### config.mk
export PLATFORM = ihp-sg13g2
export DESIGN_NAME = alu_req_arbiter
export DESIGN_NICKNAME = d
export VERILOG_FILES = /design/src/rtl/alu_req_arbiter.sv
export SDC_FILE = /design/constraint.sdc
export NUM_CORES = 1
export LEC_CHECK = 0
export ABC_AREA = 1
export BUFFER_PORTS_ARGS = -buffer_cell sg13g2_buf_2
export CORE_ASPECT_RATIO = 0.9
export CORE_MARGIN = 25
export CORE_UTILIZATION = 35
export DETAILED_ROUTE_END_ITERATION = 7
export GPL_TIMING_DRIVEN = 0
export MAX_ROUTING_LAYER = Metal4
export SYNTH_ARGS = -nofsm -noshare
export SYNTH_HDL_FRONTEND = slang
export SYNTH_SLANG_ARGS = --single-unit
### constraint.sdc
create_clock -name clk -period 1.7 [get_ports clk]
set_input_delay 0.17 -clock clk [delete_from_list [all_inputs] [get_ports clk]]
set_output_delay 0.17 -clock clk [all_outputs]
set_load 0.05 [all_outputs]
### src/rtl/alu_req_arbiter.sv
// Round-robin front end that time-shares one combinational arithmetic device among
// several requesters and returns each registered result tagged with its requester ID.
module alu_req_arbiter #(
  parameter  int NUM_REQ = 2,
  parameter  int DATA_W  = 4,
  parameter  int CNT_W   = 16,
  localparam int IDW     = (NUM_REQ > 1) ? $clog2(NUM_REQ) : 1
) (
  input  logic                      clk,
  input  logic                      rst,
  input  logic [NUM_REQ-1:0]        req_valid,
  output logic [NUM_REQ-1:0]        req_ready,
  input  logic [NUM_REQ*DATA_W-1:0] req_in1,
  input  logic [NUM_REQ*DATA_W-1:0] req_in2,
  input  logic [NUM_REQ*2-1:0]      req_opcode,
  output logic [DATA_W-1:0]         dev_in1,
  output logic [DATA_W-1:0]         dev_in2,
  output logic [1:0]                dev_opcode,
  input  logic [2*DATA_W-1:0]       dev_out,
  output logic                      rsp_valid,
  input  logic                      rsp_ready,
  output logic [2*DATA_W-1:0]       rsp_data,
  output logic [IDW-1:0]            rsp_id,
  output logic                      rsp_err,
  output logic                      busy,
  output logic [CNT_W-1:0]          op_count
);

  typedef enum logic [1:0] {IDLE = 2'd0, ISSUE = 2'd1, RESP = 2'd2} state_t;

  state_t              state_q, state_d;
  logic [IDW-1:0]      rr_ptr_q, rr_ptr_d;
  logic [IDW-1:0]      grant_q, grant_d;
  logic [DATA_W-1:0]   in1_q, in1_d, in2_q, in2_d;
  logic [1:0]          opc_q, opc_d;
  logic                rsp_valid_q, rsp_valid_d;
  logic [2*DATA_W-1:0] rsp_data_q, rsp_data_d;
  logic [IDW-1:0]      rsp_id_q, rsp_id_d;
  logic                rsp_err_q, rsp_err_d;
  logic [CNT_W-1:0]    op_count_q, op_count_d;

  logic [DATA_W-1:0]   in1_arr [NUM_REQ];
  logic [DATA_W-1:0]   in2_arr [NUM_REQ];
  logic [1:0]          opc_arr [NUM_REQ];

  generate
    for (genvar gi = 0; gi < NUM_REQ; gi++) begin : g_unpack
      assign in1_arr[gi] = req_in1[gi*DATA_W +: DATA_W];
      assign in2_arr[gi] = req_in2[gi*DATA_W +: DATA_W];
      assign opc_arr[gi] = req_opcode[gi*2 +: 2];
    end
  endgenerate

  // Search starts at rr_ptr and wraps; one extra bit keeps the sum from overflowing.
  logic           any_valid;
  logic [IDW-1:0] pick;
  logic [IDW:0]   cand;

  always_comb begin
    any_valid = 1'b0;
    pick      = '0;
    cand      = '0;
    for (int k = 0; k < NUM_REQ; k++) begin
      cand = {1'b0, rr_ptr_q} + (IDW+1)'(k);
      if (cand >= (IDW+1)'(NUM_REQ)) cand = cand - (IDW+1)'(NUM_REQ);
      if (!any_valid && req_valid[cand[IDW-1:0]]) begin
        any_valid = 1'b1;
        pick      = cand[IDW-1:0];
      end
    end
  end

  logic [IDW:0] next_ptr;

  always_comb begin
    state_d     = state_q;
    rr_ptr_d    = rr_ptr_q;
    grant_d     = grant_q;
    in1_d       = in1_q;
    in2_d       = in2_q;
    opc_d       = opc_q;
    rsp_valid_d = rsp_valid_q;
    rsp_data_d  = rsp_data_q;
    rsp_id_d    = rsp_id_q;
    rsp_err_d   = rsp_err_q;
    op_count_d  = op_count_q;
    req_ready   = '0;
    next_ptr    = {1'b0, grant_q} + (IDW+1)'(1);
    if (next_ptr >= (IDW+1)'(NUM_REQ)) next_ptr = '0;
    case (state_q)
      IDLE: begin
        if (any_valid) begin
          req_ready[pick] = 1'b1;
          in1_d           = in1_arr[pick];
          in2_d           = in2_arr[pick];
          opc_d           = opc_arr[pick];
          grant_d         = pick;
          state_d         = ISSUE;
        end
      end
      ISSUE: begin
        // Divide by zero masks whatever the device produced.
        rsp_err_d   = (opc_q == 2'b11) && (in2_q == '0);
        rsp_data_d  = rsp_err_d ? '0 : dev_out;
        rsp_id_d    = grant_q;
        rsp_valid_d = 1'b1;
        state_d     = RESP;
      end
      RESP: begin
        if (rsp_ready) begin
          rsp_valid_d = 1'b0;
          op_count_d  = op_count_q + CNT_W'(1);
          rr_ptr_d    = next_ptr[IDW-1:0];
          state_d     = IDLE;
        end
      end
      default: state_d = IDLE;
    endcase
  end

  always_ff @(posedge clk) begin
    if (rst) begin
      state_q     <= IDLE;
      rr_ptr_q    <= '0;
      grant_q     <= '0;
      in1_q       <= '0;
      in2_q       <= '0;
      opc_q       <= '0;
      rsp_valid_q <= 1'b0;
      rsp_data_q  <= '0;
      rsp_id_q    <= '0;
      rsp_err_q   <= 1'b0;
      op_count_q  <= '0;
    end else begin
      state_q     <= state_d;
      rr_ptr_q    <= rr_ptr_d;
      grant_q     <= grant_d;
      in1_q       <= in1_d;
      in2_q       <= in2_d;
      opc_q       <= opc_d;
      rsp_valid_q <= rsp_valid_d;
      rsp_data_q  <= rsp_data_d;
      rsp_id_q    <= rsp_id_d;
      rsp_err_q   <= rsp_err_d;
      op_count_q  <= op_count_d;
    end
  end

  assign dev_in1    = in1_q;
  assign dev_in2    = in2_q;
  assign dev_opcode = opc_q;
  assign rsp_valid  = rsp_valid_q;
  assign rsp_data   = rsp_data_q;
  assign rsp_id     = rsp_id_q;
  assign rsp_err    = rsp_err_q;
  assign busy       = (state_q != IDLE);
  assign op_count   = op_count_q;

endmodule

==> flow_summary_export.csv, run 1 <==
group,metric,value,unit
placed_design,portBuffers,71,
setup_path,path_cells,"inv_4 > nand3_1 > nor2_2 > nand4_1 > buf_2 > nor3_2 > nand4_1 > buf_2 > nor3_2 > nand2_1 > nand2b_1 > nor2b_1",
clock_tree,cts.sink_count,41,
sta,final-hold-violation-count,0,
floorplanning,tap_cells,0,
global_route,antenna_found_initial,0,
sta,worst_hold_slack,108,ps
sta,period_needed,1570,ps
pwr,ir_drop,0.00452,V
clock_tree,cts_tree,"done",
setup_path,required,1810,ps
layout,nets,368,
placed_design,gp_congestion,0.711,
clock_tree,numCtsBuffers,9,
run_status,outcome,"completed",
setup_path,path_depth,12,
pwr,power.density,465,nW/µm²
route,wl_metal4,107,µm
layout,drive_gt1_frac,0.256,
sta,setup_slack,133,ps
worst_hold_path,hold_class,"in -> reg",
setup_path,rr_worst_depth,12,
placed_design,dpl_worst_slack,12.7,ps
layout,final_util,0.490,
placed_design,dp.final_hpwl,6440,µm
global_route,grt_pass1_vias,1758,
route,route.detailed.drc,0,
global_route,globalRouteOverflowTotal,0,
floorplanning,die-area,21700,µm²
clock_tree,clock_path_buffers,2,
job,drv_cap,0,
sta,final_max_slew_viol_count,0,
clock_tree,cts_max_level,3,
layout,synthToLayoutAreaGrowth,36.5,%
sta,worstMarginPinSlew,190,ps
setup_path,cp-start-kind,"flop",
route,wl_metal2,4090,µm
logic_synthesis,ys_ff_latch,41,
setup_path,path_buf_inv,3,
logic_synthesis,ys_types,21,
setup_path,cp-end-kind,"flop",
layout,fill_cells,558,
clock_tree,cts_root_buffer,"buf_4",
sta,finalCritPeriodShare,0.922,
route,drt_wl_total,7870,µm
sta,rsz0062_at_grt,"true",
floorplanning,initial_core_util,0.359,
clock_tree,cts.clk_slew.worst_paths,50,ps
layout,fin_area,4530,µm²
sta,drv_fanout,0,
sta,skew,3.85,ps
sta,clock.fmax,0.638,GHz
sta,setup_tns,0,ps
logic_synthesis,syn_avg_cell_area,16.7,µm²
worst_hold_path,whs_path_depth,2,
clock_tree,hold_buffers,0,
layout,antenna_cells,0,
logic_synthesis,synth_warnings,1,
clock_tree,insertion_delay,230,ps
route,wl_metal3,3670,µm
route,routedWlPerCell,23.1,µm
setup_path,critPathSlowestCell,"dfrbpq_1",
floorplanning,core_area,9230,µm²
setup_path,cp_max_fo,4,
logic_synthesis,syn_inst,199,
pwr,p_leak,313,nW
logic_synthesis,synth_area,3310,µm²
route,antenna_left,0,
floorplanning,ios,73,
floorplanning,rows,24,
global_route,grt_start_max_net_pins,9,
logic_synthesis,seq_area_frac_synth,0.606,
setup_path,crit_arrival,1680,ps
global_route,grt_first_pass_wirelength,11800,µm
floorplanning,fp.dieW,153,µm
sta,finalSetupViolations,0,
placed_design,place_area,4320,µm²
route,viasPerCell,4.93,
setup_path,crit_type,"reg -> reg",
setup_path,slowest_delay,200,ps
setup_path,cp_top_family,"simple AND/OR/NAND/NOR gates",
route,drtIter0Drc,51,
global_route,track_usage,0.0714,
sta,slew_headroom,0.924,
route,via_count,1676,
floorplanning,die_h,142,µm
route,drt_pass1_iterations,4,
[synthesized netlist by cell type (all sizes together)]
| cell | n | area (µm²) |
|---|---|---|
| buf | 8 | 58.1 |
| nand2 | 18 | 131 |
| nor2b | 3 | 27.2 |
| nand2b | 1 | 9.07 |
| nor4 | 1 | 10.9 |
| a22oi | 8 | 86.8 |
| nor2 | 33 | 243 |
| a21oi | 24 | 218 |
| nand3 | 3 | 27.2 |
| nor3 | 16 | 160 |
| tiehi | 1 | 7.26 |
| o21ai | 14 | 127 |
| a221oi | 2 | 29.0 |
| dfrbpq | 41 | 2010 |
| inv | 21 | 120 |
| and2 | 2 | 18.1 |
| nand4 | 2 | 21.8 |
| nand3b | 1 | 12.7 |
[metal layers]
metal	part of all wire	GRT usage
Metal3	0.47	0.0850
Metal4	0.014	0
Metal5	0	-
Metal2	0.52	0.124
[flip-flops by register name, summed over array words and instances (netlist names)]
signal	cells
dev_in2	4
op_count	16
grant_q	1
rsp_err	1
state_q	2
dev_in1	4
rsp_id	1
rsp_data	8
rsp_valid	1
rr_ptr_q	1
dev_opcode	2
[kinds of logic after synthesis]
kind of cell | count (synthesis) | share of synthesized area
other | 1 | 0.00219
buffers and inverters | 29 | 0.0536
and+or+nand+nor | 80 | 0.199
AOI/OAI and AO/OA | 48 | 0.139
DFF | 41 | 0.606
[final timing paths]
kind / from / slack (ps) / endpoint
setup / recovery: state_q[0] / 130 / op_count[15]
hold / removal: rst / 110 / op_count[0]
setup reg to reg: state_q[0] / 130 / op_count[15]
hold reg to reg: grant_q / 300 / rr_ptr_q
[cell usage in the layout, fill, tap and decap left out, drive strengths merged, types with 3 or more instances in the layout]
cell type and instances:
buf 102, dfrbpq 41, tiehi 41, nor2 33, inv 28, a21oi 24
nand2 18, nor3 16, o21ai 14, a22oi 8, nand3 3, nor2b 3
[layout make-up]
| type | count | area [µm²] | share of cell area |
|---|---|---|---|
| clock inverter | 7 | 38.1 | 0.00842 |
| inverter | 21 | 120 | 0.0265 |
| clock buffer | 9 | 131 | 0.0289 |
| buffer | 8 | 58.1 | 0.0128 |
| sequential | 41 | 2010 | 0.444 |
| tie | 41 | 298 | 0.0658 |
| timing repair buffer | 85 | 751 | 0.166 |
| multi-input combinational | 128 | 1120 | 0.248 |
[worst register-to-register path: stages (launching register included)]
cell and delay [ps]:
dfrbpq_1 200, inv_4 30, nand3_1 160, nor2_2 130, nand4_1 110, buf_2 110
nor3_2 120, nand4_1 120, buf_2 120, nor3_2 130, nand2_1 90, nand2b_1 50
nor2b_1 80
[through the flow]
| step | instances | power, mW |
|---|---|---|
| floorplan | 239 | 1.58 |
| CTS | 336 | 2.13 |
| finish | 340 | 2.11 |
| detailed placement | 320 | 1.69 |
| global placement | 310 | 1.68 |
| global route | 340 | 2.20 |
[timing repair]
item | 4_1_cts | 5_1_grt
gates resized for setup | 0 | 1
endpoints found under the hold margin | 0 | 0
setup buffers | 0 | 4
endpoints found under the setup margin | 0 | 5
[report_power, final]
part / total [mW] / switching (mW) / internal [mW]
combinational: 0.282 / 0.197 / 0.0850
clock: 0.432 / 0.225 / 0.207
sequential: 1.39 / 0.0208 / 1.37
No activity file was read; power rests on OpenSTA's default activity.
==> run 2: changes to the inputs <==
ABC_AREA = default   (was 1)
TNS_END_PERCENT = 1   (was default)
==> flow_summary_export.csv, run 2 <==
group,metric,value,unit
clock_tree,numCtsBuffers,9,
pwr,ir_drop,0.00354,V
clock_tree,cts_resized,0,
layout,fill_cells,640,
clock_tree,cts_tree,"done",
logic_synthesis,synth.most_common_cell,"dfrbpq_1",
placed_design,gp_congestion,0.623,
route,route.detailed.drc,0,
placed_design,dp.final_hpwl,7280,µm
layout,antenna_cells,0,
route,antenna_left,0,
clock_tree,hold_buffers,0,
logic_synthesis,ys_top_cells_by_area,"dfrbpq_1 (53%), a21oi_1 (6.2%), nor2_1 (6.1%), nor3_1 (6.0%), xnor2_1 (4.2%)",
route,wl_metal3,3870,µm
pwr,p_leak,345,nW
placed_design,portBuffers,71,
global_route,grt_first_pass_wirelength,13500,µm
logic_synthesis,synth_warnings,1,
logic_synthesis,synth_common_cells,"dfrbpq_1 (41), nor2_1 (32), a21oi_1 (26)",
setup_path,cp-end-kind,"output port",
layout,layout_common_cells,"buf_2 (73), dfrbpq_1 (41), tiehi (41)",
clock_tree,insertion_delay,230,ps
global_route,track_usage,0.0720,
floorplanning,die_h,149,µm
setup_path,rr_startpoint,"state_q[1]",
sta,drv_fanout,0,
sta,finalSetupViolations,0,
layout,largest_register_ffs,16,
floorplanning,core_area,10300,µm²
floorplanning,initial_core_util,0.369,
floorplanning,fp.dieW,160,µm
route,routedWlPerCell,23.4,µm
sta,rsz0062_at_grt,"false",
floorplanning,tap_cells,0,
global_route,globalRouteOverflowTotal,0,
sta,slew_headroom,0.898,
logic_synthesis,seq_area_frac_synth,0.528,
layout,final_common_cell,"buf_2",
route,drtIter0Drc,121,
clock_tree,cts_setup_buffers,0,
pwr,p_total,2.12,mW
layout,synthToLayoutAreaGrowth,31.7,%
layout,nets,410,
clock_tree,cts_max_level,3,
sta,clock.fmax,0.673,GHz
setup_path,crit_arrival,1320,ps
route,drt_pass1_iterations,4,
logic_synthesis,synth_area,3800,µm²
sta,final_max_slew_viol_count,0,
layout,drive_gt1_frac,0.220,
logic_synthesis,yosysTopAreaCellShare,0.528,
logic_synthesis,syn_inst,241,
logic_synthesis,synthFlopType,"dfrbpq_1",
route,topRoutingLayerUsed,"Metal4",
setup_path,cp_max_fo,8,
logic_synthesis,ys_types,24,
clock_tree,cts.clk_slew.worst_paths,40,ps
clock_tree,clock_path_buffers,2,
setup_path,critical_path.startpoint,"state_q[1]",
placed_design,dpl_worst_slack,429,ps
worst_hold_path,hp-start,"dev_out[4]",
route,via_count,1923,
global_route,antenna_found_initial,0,
route,viasPerCell,5.03,
clock_tree,cts.sink_count,41,
logic_synthesis,ys_ff_latch,41,
floorplanning,ios,73,
sta,skew,5.79,ps
setup_path,crit_type,"reg -> out",
setup_path,required,1530,ps
sta,period_needed,1490,ps
floorplanning,rows,25,
setup_path,cp-start-kind,"flop",
run_status,outcome,"completed",
floorplanning,die-area,23800,µm²
worst_hold_path,hold_class,"in -> reg",
logic_synthesis,yosysTopAreaCell,"dfrbpq_1",
clock_tree,cts_root_buffer,"buf_4",
logic_synthesis,syn_avg_cell_area,15.8,µm²
job,drv_cap,0,
route,drt_wl_total,8950,µm
global_route,grt_pass1_vias,2069,
sta,setup_tns,0,ps
pwr,power.density,424,nW/µm²
route,wl_metal2,4950,µm
sta,final-hold-violation-count,0,
route,wl_metal4,121,µm
global_route,grt_start_max_net_pins,9,
sta,worstMarginPinSlew,256,ps
sta,setup_slack,215,ps
sta,finalCritPeriodShare,0.874,
==> run 2: cell types whose count changed after synthesis, sizes merged, moves of 7 or more <==
cell,previous run,this run
xnor2,0,11
and3,0,10
nor3,16,26
nand3,3,12
o21ai,14,5
a22oi,8,0
buf,8,15
==> run 2: cell families after synthesis <==
kind of cell,count (synthesis),synth area share
and+or+nand+nor,122,0.287
DFF,41,0.528
buffers and inverters,33,0.0573
AOI/OAI and AO/OA,31,0.0740
xor gates and xnor gates,11,0.0420
muxes,2,0.00954
other,1,0.00191
==> run 2: final timing paths <==
path	to	slack [ps]	cells past startpoint
worst max-delay path	req_ready[0]	210	6
worst min-delay path	rsp_data[4]	120	3
worst max register to register	op_count[8]	420	6
worst min register to register	rsp_data[3]	290	2
==> run 2: per-stage QoR <==
| stage | hold slack (ps) | utilization | cell area [µm²] | instances |
|---|---|---|---|---|
| after floorplan | 282 | - | 4090 | 281 |
| after global placement | 281 | 0.460 | 4740 | 352 |
| after detailed placement | 285 | 0.470 | 4840 | 366 |
| after CTS | 107 | 0.486 | 5010 | 382 |
| after global routing | 96.1 | 0.486 | 5010 | 382 |
| final | 117 | 0.486 | 5010 | 382 |
==> run 2: power by group <==
part	internal [mW]	switching [mW]
combinational	0.0973	0.201
sequential	1.36	0.0206
clock	0.207	0.232
total	1.67	0.454
==> run 2: routing by layer <==
layer	vias to the layer above	track usage
Metal4	0	0.00135
Metal1	1078	-
Metal2	821	0.129
Metal5	-	-
Metal3	24	0.0824
==> run 2: worst max-delay path: stages, from the launching register on <==
cell      delay [ps]
dfrbpq_1         230
nor2_1           160
nand2b_1         160
buf_1            120
buf_1            160
a21oi_1           90
buf_2            160
==> run 2: cell type report <==
| class | count | area, µm² | area share |
|---|---|---|---|
| plain buffers | 15 | 120 | 0.0239 |
| clock buffers | 9 | 131 | 0.0261 |
| clock inverters | 7 | 38.1 | 0.00761 |
| inverters | 18 | 98.0 | 0.0196 |
| multi-input cells | 166 | 1570 | 0.313 |
| flip-flops and latches | 41 | 2010 | 0.401 |
| tie cells | 41 | 298 | 0.0594 |
| repair buffers | 85 | 746 | 0.149 |
==> run 3: changes to the inputs <==
CELL_PAD_IN_SITES_DETAIL_PLACEMENT = 0   (was default)
CELL_PAD_IN_SITES_GLOBAL_PLACEMENT = 1   (was default)
PLACE_DENSITY_LB_ADDON = 0.1   (was default)
clock period = 1.25 ns   (was 1.7 ns; I/O delays follow)
==> flow_summary_export.csv, run 3 (synthesized netlist as in run 2, its figures left out) <==
group,metric,value,unit
run_status,outcome,"completed",
layout,nets,414,
job,drv_cap,0,
sta,worstMarginPinSlew,257,ps
floorplanning,tap_cells,0,
clock_tree,cts_max_level,3,
sta,finalCritPeriodShare,0.932,
route,viasPerCell,4.93,
layout,layout_common_cells,"buf_2 (72), tiehi (41), dfrbpq_1 (36)",
setup_path,crit_type,"reg -> reg",
placed_design,dp.final_hpwl,7140,µm
floorplanning,core_area,10300,µm²
sta,skew,8.43,ps
sta,clock.fmax,0.858,GHz
sta,final_max_slew_viol_count,0,
clock_tree,cts.sink_count,41,
floorplanning,initial_core_util,0.369,
pwr,p_leak,342,nW
route,drt_wl_total,8920,µm
sta,slew_headroom,0.898,
clock_tree,numCtsBuffers,9,
sta,worst_hold_slack,75.1,ps
clock_tree,cts_tree,"done",
layout,largest_register_ffs,16,
clock_tree,cts.clk_slew.worst_paths,40,ps
floorplanning,rows,25,
clock_tree,insertion_delay,230,ps
placed_design,place_area,4840,µm²
sta,rsz0062_at_grt,"true",
global_route,grt_start_max_net_pins,9,
setup_path,cp_max_fo,6,
pwr,ir_drop,0.00671,V
sta,period_needed,1170,ps
worst_hold_path,hold_class,"in -> reg",
sta,finalSetupViolations,0,
route,route.detailed.drc,0,
placed_design,gp_congestion,0.633,
floorplanning,die-area,23800,µm²
setup_path,required,1360,ps
setup_path,cp-start-kind,"flop",
layout,fill_cells,642,
placed_design,dp.cells,366,
global_route,globalRouteOverflowTotal,0,
clock_tree,clock_path_buffers,2,
layout,antenna_cells,0,
pwr,power.density,570,nW/µm²
floorplanning,ios,73,
layout,fin_area,5100,µm²
route,drt_pass1_iterations,4,
global_route,antenna_found_initial,0,
setup_path,cp-end-kind,"flop",
placed_design,portBuffers,71,
floorplanning,die_h,149,µm
global_route,track_usage,0.0723,
sta,final-hold-violation-count,0,
route,via_count,1902,
layout,final_common_cell,"buf_2",
clock_tree,cts_root_buffer,"buf_4",
route,drtIter0Drc,45,
setup_path,crit_arrival,1280,ps
layout,drive_gt1_frac,0.246,
global_route,grt_first_pass_wirelength,13600,µm
global_route,grt_pass1_vias,2165,
route,routedWlPerCell,23.1,µm
layout,stdcell_count,386,
route,antenna_left,0,
sta,drv_fanout,0,
layout,synthToLayoutAreaGrowth,34.0,%
floorplanning,fp.dieW,160,µm
[run 3: final timing paths]
| kind | end | cells past startpoint | slack (ps) | startpoint |
|---|---|---|---|---|
| setup reg to reg | op_count[15] | 5 | 80 | op_count[5] |
| hold / removal | rsp_data[3] | 3 | 80 | dev_out[3] |
| setup / recovery | op_count[15] | 5 | 80 | op_count[5] |
| hold reg to reg | rsp_data[6] | 2 | 290 | rsp_data[6] |
[run 3: power breakdown]
group          internal (mW)  switching, mW  total [mW]
combinational          0.147          0.275       0.423
sequential              1.86         0.0282        1.89
clock                  0.281          0.316       0.597
total                   2.29          0.619        2.91
[run 3: through the flow]
stage | TNS, ps | worst slack, ps | util | power (mW)
5_1_grt | -11.3 | -11.3 | 0.495 | 3.03
4_1_cts | 0 | 11.6 | 0.492 | 2.93
3_5_place_dp | -39.0 | -39.0 | 0.470 | 2.32
2_1_floorplan | 0 | 1.96 | - | 2.16
6_report | 0 | 84.6 | 0.495 | 2.91
3_3_place_gp | 0 | 44.0 | 0.461 | 2.30
[run 3: cell type report]
cell class                      count  area [µm²]  share of cell area
Sequential cell                    41        2020               0.396
Clock buffer                        9         131              0.0256
Multi-Input combinational cell    166        1580               0.311
Timing Repair Buffer               90         816               0.160
Tie cell                           41         298              0.0584
Clock inverter                      7        38.1             0.00748
Inverter                           18        98.0              0.0192
Buffer                             14         114              0.0224
[run 3: routing by layer]
metal	up-vias	GRT usage	wire length [µm]
Metal5	-	-	0
Metal4	0	0	38
Metal3	7	0.0913	4140
Metal2	809	0.119	4740
Metal1	1086	-	-
[run 3: worst max-delay path: stages (launching register included)]
cell and delay (ps):
dfrbpq_1 230, nand3_1 220, or4_1 240, buf_4 90
nor3_2 100, mux2_1 170
[run 3: timing repair]
item,4_1_cts,5_1_grt
gates resized for setup,9,4
endpoints found under the setup margin,3,3
setup buffers,3,2
pin swaps,1,0
hold buffers,0,0
